### src/rtl/alu_issue_queue.sv
// Issue stage for the ALU pipeline: FIFO of packed instruction words, one issue per clock,
// with a shift-register scoreboard that holds back RAW-dependent words for HAZARD_WINDOW edges.
module alu_issue_queue #(
    parameter int DEPTH         = 8,
    parameter int HAZARD_WINDOW = 3
) (
    input  logic                     clk_1,
    input  logic                     rst_n,
    input  logic                     in_valid,
    output logic                     in_ready,
    input  logic [23:0]              in_instr,
    input  logic                     flush,
    input  logic                     issue_en,
    output logic [3:0]               s1,
    output logic [3:0]               s2,
    output logic [3:0]               r_addr,
    output logic [3:0]               opr,
    output logic [7:0]               addr,
    output logic                     issue_valid,
    output logic                     stall,
    output logic [$clog2(DEPTH):0]   count
);

    localparam int AW   = $clog2(DEPTH);
    localparam int CW   = AW + 1;
    localparam int SB_N = (HAZARD_WINDOW > 1) ? HAZARD_WINDOW - 1 : 1;

    typedef struct packed {
        logic [3:0] opr;
        logic [3:0] s1;
        logic [3:0] s2;
        logic [3:0] r_addr;
        logic [7:0] addr;
    } instr_t;

    typedef struct packed {
        logic       valid;
        logic [3:0] rd;
    } sb_entry_t;

    instr_t    mem [DEPTH];
    logic [AW-1:0] wr_ptr;
    logic [AW-1:0] rd_ptr;
    sb_entry_t sb [SB_N];

    instr_t head;
    logic   head_present;
    logic   hazard;
    logic   push;
    logic   pop;

    assign head         = mem[rd_ptr];
    assign head_present = (count != '0);
    assign in_ready     = (count < CW'(DEPTH));
    assign push         = in_valid && in_ready && !flush;
    assign pop          = issue_en && head_present && !hazard && !flush;
    assign stall        = issue_en && head_present && hazard;

    // A head that writes its own source is not blocked by itself: only older producers count.
    always_comb begin
        hazard = 1'b0;
        for (int i = 0; i < SB_N; i++) begin
            if (HAZARD_WINDOW > 1 && sb[i].valid &&
                (sb[i].rd == head.s1 || sb[i].rd == head.s2)) begin
                hazard = 1'b1;
            end
        end
    end

    // NOTE: the storage array has no reset; validity is tracked by count and the pointers,
    // so clearing it would only cost reset fan-out.
    always_ff @(posedge clk_1) begin
        if (push) begin
            mem[wr_ptr] <= in_instr;
        end
    end

    // NOTE: every sequential update uses non-blocking assignment so all state samples
    // pre-edge values, e.g. the scoreboard shift reads the old neighbour entry.
    always_ff @(posedge clk_1 or negedge rst_n) begin
        if (!rst_n) begin
            wr_ptr <= '0;
            rd_ptr <= '0;
            count  <= '0;
            for (int i = 0; i < SB_N; i++) begin
                sb[i] <= '0;
            end
        end else if (flush) begin
            wr_ptr <= '0;
            rd_ptr <= '0;
            count  <= '0;
            for (int i = 0; i < SB_N; i++) begin
                sb[i] <= '0;
            end
        end else begin
            if (push) begin
                wr_ptr <= wr_ptr + AW'(1);
            end
            if (pop) begin
                rd_ptr <= rd_ptr + AW'(1);
            end
            count <= count + CW'(push) - CW'(pop);
            // Scoreboard ages every edge; only an actual issue inserts a live producer.
            sb[0] <= '{valid: pop, rd: head.r_addr};
            for (int i = 1; i < SB_N; i++) begin
                sb[i] <= sb[i-1];
            end
        end
    end

    always_ff @(posedge clk_1 or negedge rst_n) begin
        if (!rst_n) begin
            s1          <= '0;
            s2          <= '0;
            r_addr      <= '0;
            opr         <= '0;
            addr        <= '0;
            issue_valid <= 1'b0;
        end else begin
            issue_valid <= pop;
            if (pop) begin
                s1     <= head.s1;
                s2     <= head.s2;
                r_addr <= head.r_addr;
                opr    <= head.opr;
                addr   <= head.addr;
            end
        end
    end

endmodule

### config.mk
export PLATFORM = ihp-sg13g2
export DESIGN_NAME = alu_issue_queue
export DESIGN_NICKNAME = d
export VERILOG_FILES = /design/src/rtl/alu_issue_queue.sv
export SDC_FILE = /design/constraint.sdc
export NUM_CORES = 1
export LEC_CHECK = 0
export ABC_AREA = 0
export BUFFER_PORTS_ARGS = -buffer_cell sg13g2_buf_2
export CAP_MARGIN = 20
export CORE_MARGIN = 25
export CORE_UTILIZATION = 50
export DETAILED_ROUTE_END_ITERATION = 8
export PLACE_DENSITY = 0.81
export SLEW_MARGIN = 10
export SYNTH_ARGS = -nofsm -noshare
export SYNTH_HDL_FRONTEND = slang
export SYNTH_SLANG_ARGS = --single-unit
export TNS_END_PERCENT = 1
### constraint.sdc
create_clock -name clk_1 -period 3.1 [get_ports clk_1]
set_input_delay 0 -clock clk_1 [delete_from_list [all_inputs] [get_ports clk_1]]
set_output_delay 0 -clock clk_1 [all_outputs]
set_load 0.1 [all_outputs]
==> run summary, run 1 <==
worst vdd ir: 5.30 mV
H-tree levels: 3
GR Overflow Total: 0
Worst setup EP type: register
DRC viols: 0
Leakage: 1150 nW
vias in the first global route: 6767
initial antenna violation count: 0
worst slew pin tran: 0.939 ns
Die Ht: 249 µm
worst hold slack: 0.0182 ns
pin count of the biggest net entering global routing: 9
status: complete, no violations
CTS Sinks: 236
sw power: 2.38 mW
critical path arrival: 2.67 ns
Gate Count Post-Synth: 705
Worst-path clk slew: 0.02 ns
Final Cycle Share: 0.806
DIE AREA: 0.0619 mm²
max_slew headroom: 0.626
HP Class: input port to register
syn_area_per_cell: 28.0 µm²
Die Wd: 249 µm
DR vias/cell: 5.91
Worst-Skew Late Latency: 0.29 ns
Core Footprint: 0.0390 mm²
GRT Total Usage: 0.0694
drt wl/cell: 32.1 µm
Flop pwr share: 0.515
synthesized area: 0.0198 mm²
GP Congestion: 0.488
clock power share: 0.250
synth warn: 1
Root Driver: buf_8
vias post-DR: 5976
post_cts resized: 0
Int Power: 7.95 mW
global-route wire length before repair: 49.6 mm
Post-DRT Antenna Nets: 0
register bit total from synthesis: 236
Setup TNS Final: 0 ns
CP most frequent cell: buf_2
number of clock buffers inserted by TritonCTS: 39
register area share after synthesis: 0.585
Cell Chain, Critical Path: buf_1 -> mux4_1 -> mux2_1 -> xnor2_1 -> nand4_1 -> a21oi_2 -> nor3_2 -> nor2b_2 -> buf_2 -> buf_2 -> mux2_2
Clock Path Buffers: 3
switch share: 0.230
hold buffers post-CTS: 26
delay-heaviest family, CP: multiplexers
1st-pass router iterations: 5
CTS tree: built
RSZ-0062 raised after global routing: no
wirelength, routed: 32.5 mm
Slowest-stage cell, CP: dfrbpq_1
Worst setup SP type: register
layout net count: 1039
required time worst endpoint: 3.27 ns
top cells by area in the synthesized netlist: dfrbpq_1 58%, mux2_1 22%, mux4_1 8.5%, buf_1 2.2%, xnor2_1 1.5%
Yosys top cell area share: 0.585
max cap viols: 0
post-DP HPWL: 23.9 mm
Synth area leader: dfrbpq_1
Ant. Diodes: 0
Worst Path Max Fanout: 8
buffers and inverters on the worst path: 3
max-fanout violation count: 0
CP Class: register to register
Well Taps: 0
Port Buffers: 59
FP Rows: 52
Fin Clk Skew: 0.00650 ns
Power, Total: 10.3 mW
number of distinct library cells after synthesis: 33
Initial DRC Count: 311
IO Count: 60
combinational power share: 0.234
Final Critical Period: 2.50 ns
Final Max Tran Viols: 0
initial core utilization: 0.507
Final Hold Viols: 0
Area Growth Syn to Fin: 18.3%
share of layout cells above drive strength 1: 0.128
postcts setup bufs: 0
final setup violating endpoints: 0
power density cells: 442 mW/mm²
fmax: 400 MHz
max incr delay on CP: 0.30 ns
==> worst paths after layout <==
path | from | end | slack, ns | cells past startpoint
min | issue_en | count[3] | 0.02 | 4
max reg2reg | rd_ptr[2] | addr[7] | 0.60 | 11
min in group asynchronous | rst_n | addr[0] | 0.31 | 2
min reg2reg | mem[3][1] | mem[3][1] | 0.31 | 1
max | rd_ptr[2] | addr[7] | 0.60 | 11
max in group asynchronous | rst_n | r_addr[1] | 2.26 | 4
==> power by group through the flow <==
stage	logic, mW	clock network (mW)	registers [mW]
floorplan	1.58	0	5.80
global placement	2.37	0	5.35
detailed placement	2.41	0	5.35
CTS	2.44	2.60	5.33
global route	2.56	2.71	5.38
finish	2.42	2.58	5.32
==> placed cells by master (no fill, tap or decap), types with 5 or more instances in the layout <==
cell           netlist  final
buf_1               60     51
buf_16               6     32
buf_2                0     70
buf_8                6      9
dfrbpq_1           236    236
dlygate4sd3_1        0     26
inv_1                6      6
mux2_1             242    242
mux2_2              12     12
mux4_1              44     44
nand2_1              5      5
nor2_1              13     13
nor2b_1             11     11
nor3_1               5      5
tiehi                1    192
xnor2_1             21     21
==> registers in the layout, indices dropped and copies added (netlist names) <==
name / count
addr: 8
count: 4
issue_valid: 1
mem: 192
opr: 4
r_addr: 4
rd_ptr: 3
s1: 4
s2: 4
sb: 9
wr_ptr: 3
==> routing by layer <==
metal / routed length [µm] / track usage / part of all wire
Metal2: 17800 / 0.170 / 0.55
Metal3: 14400 / 0.113 / 0.44
Metal4: 286 / 0.000420 / 0.0088
Metal5: 2 / 0 / 0.000062
==> cells in the mapped netlist <==
library cell,count
nor2b_1,11
nor2b_2,1
dfrbpq_1,236
or2_2,1
nor3_1,5
mux2_2,12
o21ai_1,4
a21oi_1,2
nand3_1,3
mux4_1,44
nand2_1,5
inv_1,6
nor2_1,13
tiehi,1
buf_4,2
or2_1,1
nand3b_1,1
a22oi_1,1
buf_16,6
buf_8,6
xor2_1,2
nand4_1,4
nor4_1,4
a21o_1,3
or4_1,1
nand2b_1,2
and4_1,1
a21oi_2,2
nor3_2,1
mux2_1,242
or3_1,1
buf_1,60
xnor2_1,21
==> cell families (layout without fill, tap and decap cells) <==
group / after synthesis / in the layout / share of synthesized area
AOI/OAI and AO/OA: 12 / 12 / 0.00670
buffers and inverters: 80 / 195 / 0.0461
and+or+nand+nor: 55 / 55 / 0.0259
DFF: 236 / 236 / 0.585
muxes: 298 / 298 / 0.319
xor gates and xnor gates: 23 / 23 / 0.0169
other: 1 / 192 / 0.000367
==> final cells by class <==
type / count / area [µm²]
fillers: 1783 / 15600
inverters: 6 / 32.7
clock inverters: 1 / 10.9
tie cells: 192 / 1390
flip-flops and latches: 236 / 11600
clock buffers: 41 / 1660
multi-input cells: 388 / 7280
repair buffers: 147 / 1430
==> metrics by stage <==
stage | util | setup WS, ns | instances | area, µm²
after floorplan | - | 1.34 | 896 | 21200
after global placement | 0.546 | 0.694 | 943 | 21300
after detailed placement | 0.546 | 0.592 | 943 | 21300
after CTS | 0.600 | 0.579 | 1011 | 23400
after global routing | 0.600 | 0.464 | 1011 | 23400
final | 0.600 | 0.601 | 1011 | 23400
==> tightest hold or removal path, cell delays in order <==
cell     delay [ns]
buf_2          0.07
nand3_1        0.05
o21ai_1        0.05
a21oi_1        0.06
Note: power is estimated with default switching activity, not from simulation.
==> inputs of run 2 (changes only) <==
clock period = 2.3 ns   (was 3.1 ns; I/O delays follow)
==> run summary, run 2 (synthesis results as in run 1) <==
Final Hold Viols: 0 (unchanged)
IO Count: 60 (unchanged)
R2R Path Start: rd_ptr[0] (was rd_ptr[2])
fmax: 482 MHz (was 400 MHz)
max-fanout violation count: 0 (unchanged)
HP Class: input port to register (unchanged)
Post-DRT Antenna Nets: 0 (unchanged)
Hold Path Origin: in_valid (was issue_en)
pin count of the biggest net entering global routing: 9 (unchanged)
Core Footprint: 0.0390 mm² (unchanged)
post-DP HPWL: 23.9 mm (about the same)
global-route wire length before repair: 50.0 mm (was 49.6 mm)
max incr delay on CP: 0.27 ns (was 0.30 ns)
GR Metal4 Demand/Resource: 0 (was 0.000420)
Design Area, Final: 0.0235 mm² (was 0.0234 mm²)
DIE AREA: 0.0619 mm² (unchanged)
FILL cells: 1821 (was 1783)
layout net count: 1045 (was 1039)
Reg area: 0.0116 mm² (unchanged)
Final Cycle Share: 0.902 (was 0.806)
Final Critical Period: 2.07 ns (was 2.50 ns)
FP Rows: 52 (unchanged)
Worst setup EP type: register (unchanged)
initial antenna violation count: 0 (unchanged)
Die Ht: 249 µm (unchanged)
Port Buffers: 59 (unchanged)
Final Max Tran Viols: 0 (unchanged)
vias post-DR: 6008 (was 5976)
Initial DRC Count: 300 (was 311)
required time worst endpoint: 2.47 ns (was 3.27 ns)
postcts setup bufs: 0 (unchanged)
GRT Total Usage: 0.0701 (was 0.0694)
Leakage: 1140 nW (was 1150 nW)
Area Growth Syn to Fin: 18.9% (was 18.3%)
vias in the first global route: 6739 (was 6767)
CP startpoint: rd_ptr[0] (was rd_ptr[2])
worst vdd ir: 13.0 mV (was 5.30 mV)
Fin Clk Skew: 0.00583 ns (was 0.00650 ns)
Cell Chain, Critical Path: buf_1 -> mux2_1 -> mux4_1 -> xnor2_1 -> nand4_1 -> a21oi_2 -> nor3_2 -> nor2b_2 -> buf_2 -> mux2_2 (was buf_1 -> mux4_1 -> mux2_1 -> xnor2_1 -> nand4_1 -> a21oi_2 -> nor3_2 -> nor2b_2 -> buf_2 -> buf_2 -> mux2_2)
RSZ-0062 raised after global routing: no (unchanged)
Reg with most FFs: mem (unchanged)
share of layout cells above drive strength 1: 0.131 (was 0.128)
Worst Path Max Fanout: 8 (unchanged)
CP Class: register to register (unchanged)
GR Overflow Total: 0 (unchanged)
hold buffers post-CTS: 26 (unchanged)
Root Driver: buf_8 (unchanged)
area of the multi-input gates: 0.00728 mm² (unchanged)
max_slew headroom: 0.725 (was 0.626)
1st-pass router iterations: 4 (was 5)
worst slew pin tran: 0.689 ns (was 0.939 ns)
status: complete, no violations (unchanged)
gr busiest metal: Metal2 (unchanged)
power density cells: 594 mW/mm² (was 442 mW/mm²)
Metal2 usage: 0.174 (was 0.170)
max cap viols: 0 (unchanged)
most common cell after layout, fill and taps aside: mux2_1 (unchanged)
DR vias/cell: 5.91 (about the same)
cells on worst reg2reg path: 10 (was 11)
Ant. Diodes: 0 (unchanged)
Worst-path clk slew: 0.03 ns (was 0.02 ns)
H-tree levels: 3 (unchanged)
Well Taps: 0 (unchanged)
critical path arrival: 2.24 ns (was 2.67 ns)
Metal3 usage: 0.113 (about the same)
drt wl/cell: 32.1 µm (about the same)
biggest regs: mem x192, sb x9, addr x8 (unchanged)
Clock Path Buffers: 3 (unchanged)
Worst-Skew Late Latency: 0.29 ns (about the same)
final setup violating endpoints: 0 (unchanged)
hold path cells: 4 (unchanged)
commonest non-fill, non-tap cells in the layout: 242 x mux2_1, 236 x dfrbpq_1, 192 x tiehi, 67 x buf_2, 53 x buf_1 (was 242 x mux2_1, 236 x dfrbpq_1, 192 x tiehi, 70 x buf_2, 51 x buf_1)
DP Area: 0.0214 mm² (was 0.0213 mm²)
Setup TNS Final: 0 ns (unchanged)
initial core utilization: 0.507 (unchanged)
CTS tree: built (unchanged)
Die Wd: 249 µm (unchanged)
Worst R2R Setup Slack: 0.23 ns (was 0.60 ns)
Slowest-stage cell, CP: mux4_1 (was dfrbpq_1)
post_cts resized: 0 (unchanged)
DRC viols: 0 (unchanged)
Largest register FFs: 192 (unchanged)
CTS Sinks: 236 (unchanged)
GP Congestion: 0.483 (was 0.488)
worst hold slack: 0.0471 ns (was 0.0182 ns)
Worst setup SP type: register (unchanged)
number of clock buffers inserted by TritonCTS: 39 (unchanged)
wirelength, routed: 32.6 mm (was 32.5 mm)
run 2: area by class of cell:
class,instances,share of cell area
clock buffer,41,0.0708
clock inverter,1,0.000463
inverter,6,0.00139
multi-input combinational,388,0.310
sequential,236,0.492
tie,192,0.0593
timing repair buffer,153,0.0662
run 2: critical path: cells and delay by family (launching register included):
kind	cells	cell delay [ns]
buf+inv	2	0.45
xor+xnor	1	0.12
mux	3	0.70
compound gates	1	0.08
simple gates	3	0.40
flops	1	0.20
run 2: final timing paths:
kind	to
min in group asynchronous	rd_ptr[2]
worst max-delay path	addr[7]
worst max register to register	addr[7]
max in group asynchronous	r_addr[0]
worst min-delay path	count[3]
worst min register to register	mem[1][10]
run 2: layer usage:
layer | vias up | wire length (µm)
Metal1 | 3219 | -
Metal2 | 2721 | 17900
Metal3 | 66 | 14300
Metal4 | 2 | 351
Metal5 | - | 43
run 2: through the flow:
step                setup WS, ns  power [mW]   util  instances
floorplan                  0.538        9.95      -        896
global placement           0.293        10.4  0.549        949
detailed placement         0.241        10.5  0.549        949
CTS                        0.222        14.0  0.603       1017
global route              0.0906        14.4  0.603       1017
finish                     0.225        14.0  0.603       1017
run 2: where the power goes:
part	total, mW	switching, mW	internal, mW
logic	3.29	1.64	1.65
registers	7.17	0.381	6.79
clock network	3.50	1.19	2.31
==> inputs of run 3 (changes only) <==
PLACE_DENSITY = 0.7   (was 0.81)
==> run summary, run 3 (synthesis results as in run 1) <==
status: complete, no violations (unchanged)
Setup TNS Final: 0 ns (unchanged)
IO Count: 60 (unchanged)
Worst setup EP type: register (unchanged)
GP Congestion: 0.492 (was 0.483)
DRC viols: 0 (unchanged)
vias post-DR: 5871 (was 6008)
Initial DRC Count: 200 (was 300)
GRT Total Usage: 0.0675 (was 0.0701)
Reg with most FFs: mem (unchanged)
buffers and inverters on the worst path: 3 (was 2)
area of the multi-input gates: 0.00728 mm² (unchanged)
Power, Total: 13.9 mW (was 14.0 mW)
Final Cycle Share: 0.932 (was 0.902)
post-DP HPWL: 23.3 mm (was 23.9 mm)
max-fanout violation count: 0 (unchanged)
DR vias/cell: 5.78 (was 5.91)
Root Driver: buf_8 (unchanged)
Core Footprint: 0.0390 mm² (unchanged)
final core occ: 0.603 (about the same)
Final Critical Period: 2.14 ns (was 2.07 ns)
Fin Clk Skew: 0.00992 ns (was 0.00583 ns)
CTS tree: built (unchanged)
biggest regs: mem x192, sb x9, addr x8 (unchanged)
number of clock buffers inserted by TritonCTS: 39 (unchanged)
Worst setup SP type: register (unchanged)
Final Hold Viols: 0 (unchanged)
Ant. Diodes: 0 (unchanged)
Final Max Tran Viols: 0 (unchanged)
commonest non-fill, non-tap cells in the layout: 242 x mux2_1, 236 x dfrbpq_1, 192 x tiehi, 69 x buf_2, 51 x buf_1 (was 242 x mux2_1, 236 x dfrbpq_1, 192 x tiehi, 67 x buf_2, 53 x buf_1)
final setup violating endpoints: 0 (unchanged)
Clock Path Buffers: 3 (unchanged)
worst vdd ir: 6.66 mV (was 13.0 mV)
fmax: 467 MHz (was 482 MHz)
GR Overflow Total: 0 (unchanged)
CTS Sinks: 236 (unchanged)
most common cell after layout, fill and taps aside: mux2_1 (unchanged)
Cell Chain, Critical Path: buf_2 -> buf_2 -> mux4_1 -> mux2_1 -> xnor2_1 -> nand4_1 -> a21oi_2 -> nor3_2 -> nor2b_2 -> buf_1 -> mux2_1 (was buf_1 -> mux2_1 -> mux4_1 -> xnor2_1 -> nand4_1 -> a21oi_2 -> nor3_2 -> nor2b_2 -> buf_2 -> mux2_2)
max_slew headroom: 0.703 (was 0.725)
Worst Path Max Fanout: 8 (unchanged)
share of layout cells above drive strength 1: 0.132 (was 0.131)
Worst-path clk slew: 0.03 ns (about the same)
Well Taps: 0 (unchanged)
max incr delay on CP: 0.31 ns (was 0.27 ns)
initial antenna violation count: 0 (unchanged)
max cap viols: 0 (unchanged)
vias in the first global route: 6738 (was 6739)
required time worst endpoint: 2.47 ns (about the same)
power density cells: 593 mW/mm² (was 594 mW/mm²)
postcts setup bufs: 0 (unchanged)
RSZ-0062 raised after global routing: no (unchanged)
initial core utilization: 0.507 (unchanged)
critical path arrival: 2.31 ns (was 2.24 ns)
Port Buffers: 59 (unchanged)
global-route wire length before repair: 48.3 mm (was 50.0 mm)
FILL cells: 1831 (was 1821)
DIE AREA: 0.0619 mm² (unchanged)
Largest register FFs: 192 (unchanged)
CP Class: register to register (unchanged)
delay-heaviest family, CP: multiplexers (unchanged)
Die Ht: 249 µm (unchanged)
HP Class: input port to register (unchanged)
FP Rows: 52 (unchanged)
wirelength, routed: 31.5 mm (was 32.6 mm)
setup ws final: 0.157 ns (was 0.225 ns)
H-tree levels: 3 (unchanged)
layout net count: 1044 (was 1045)
Area Growth Syn to Fin: 18.9% (about the same)
Die Wd: 249 µm (unchanged)
Slowest-stage cell, CP: nor2b_2 (was mux4_1)
Post-DRT Antenna Nets: 0 (unchanged)
pin count of the biggest net entering global routing: 9 (unchanged)
Reg area: 0.0116 mm² (unchanged)
drt wl/cell: 31.0 µm (was 32.1 µm)
Setup WS pre-CTS: 0.148 ns (was 0.241 ns)
1st-pass router iterations: 4 (unchanged)
Leakage: 1140 nW (about the same)
Worst-Skew Late Latency: 0.29 ns (about the same)
worst slew pin tran: 0.744 ns (was 0.689 ns)
==> run 3: final timing paths <==
| kind | from | end | slack, ns | cells after the start |
|---|---|---|---|---|
| worst min-delay path | flush | wr_ptr[2] | 0.03 | 3 |
| worst max register to register | rd_ptr[0] | addr[1] | 0.16 | 11 |
| worst max-delay path | rd_ptr[0] | addr[1] | 0.16 | 11 |
| min in group asynchronous | rst_n | wr_ptr[1] | 0.35 | 2 |
| worst min register to register | mem[3][19] | mem[3][19] | 0.31 | 1 |
| max in group asynchronous | rst_n | r_addr[3] | 1.24 | 5 |
==> run 3: repair_timing <==
action,in CTS,in global routing
resized for setup,0,0
endpoints found under the hold margin,198,0
hold buffers,26,0
setup endpoints to repair,0,0
==> run 3: where the power goes <==
part           internal [mW]  switching [mW]
Clock                   2.31            1.20
Combinational           1.65            1.60
Sequential              6.79           0.371
Total                   10.7            3.17
==> run 3: area by class of cell <==
type                    instances  area share
repair buffers                152      0.0657
tie cells                     192      0.0593
clock inverters                 1    0.000463
clock buffers                  41      0.0708
multi-input cells             388       0.310
inverters                       6     0.00139
flip-flops and latches        236       0.492
==> run 3: tightest hold or removal path: cells and delay by family <==
kind	cells	cell delay, ns
buffers and inverters	2	0.22
AND/OR/NAND/NOR	1	0.06
==> run 3: routing by layer <==
layer	routed length, µm	GRT usage
Metal2	16700	0.162
Metal3	14600	0.113
Metal4	207	0
Metal5	0	0
==> run 3: stage by stage <==
step	instances	area, µm²	hold WS (ns)
floorplan	896	21200	0.0970
global placement	948	21400	0.254
detailed placement	948	21400	0.258
CTS	1016	23500	0.00314
global route	1016	23500	0.0155
finish	1016	23500	0.0289
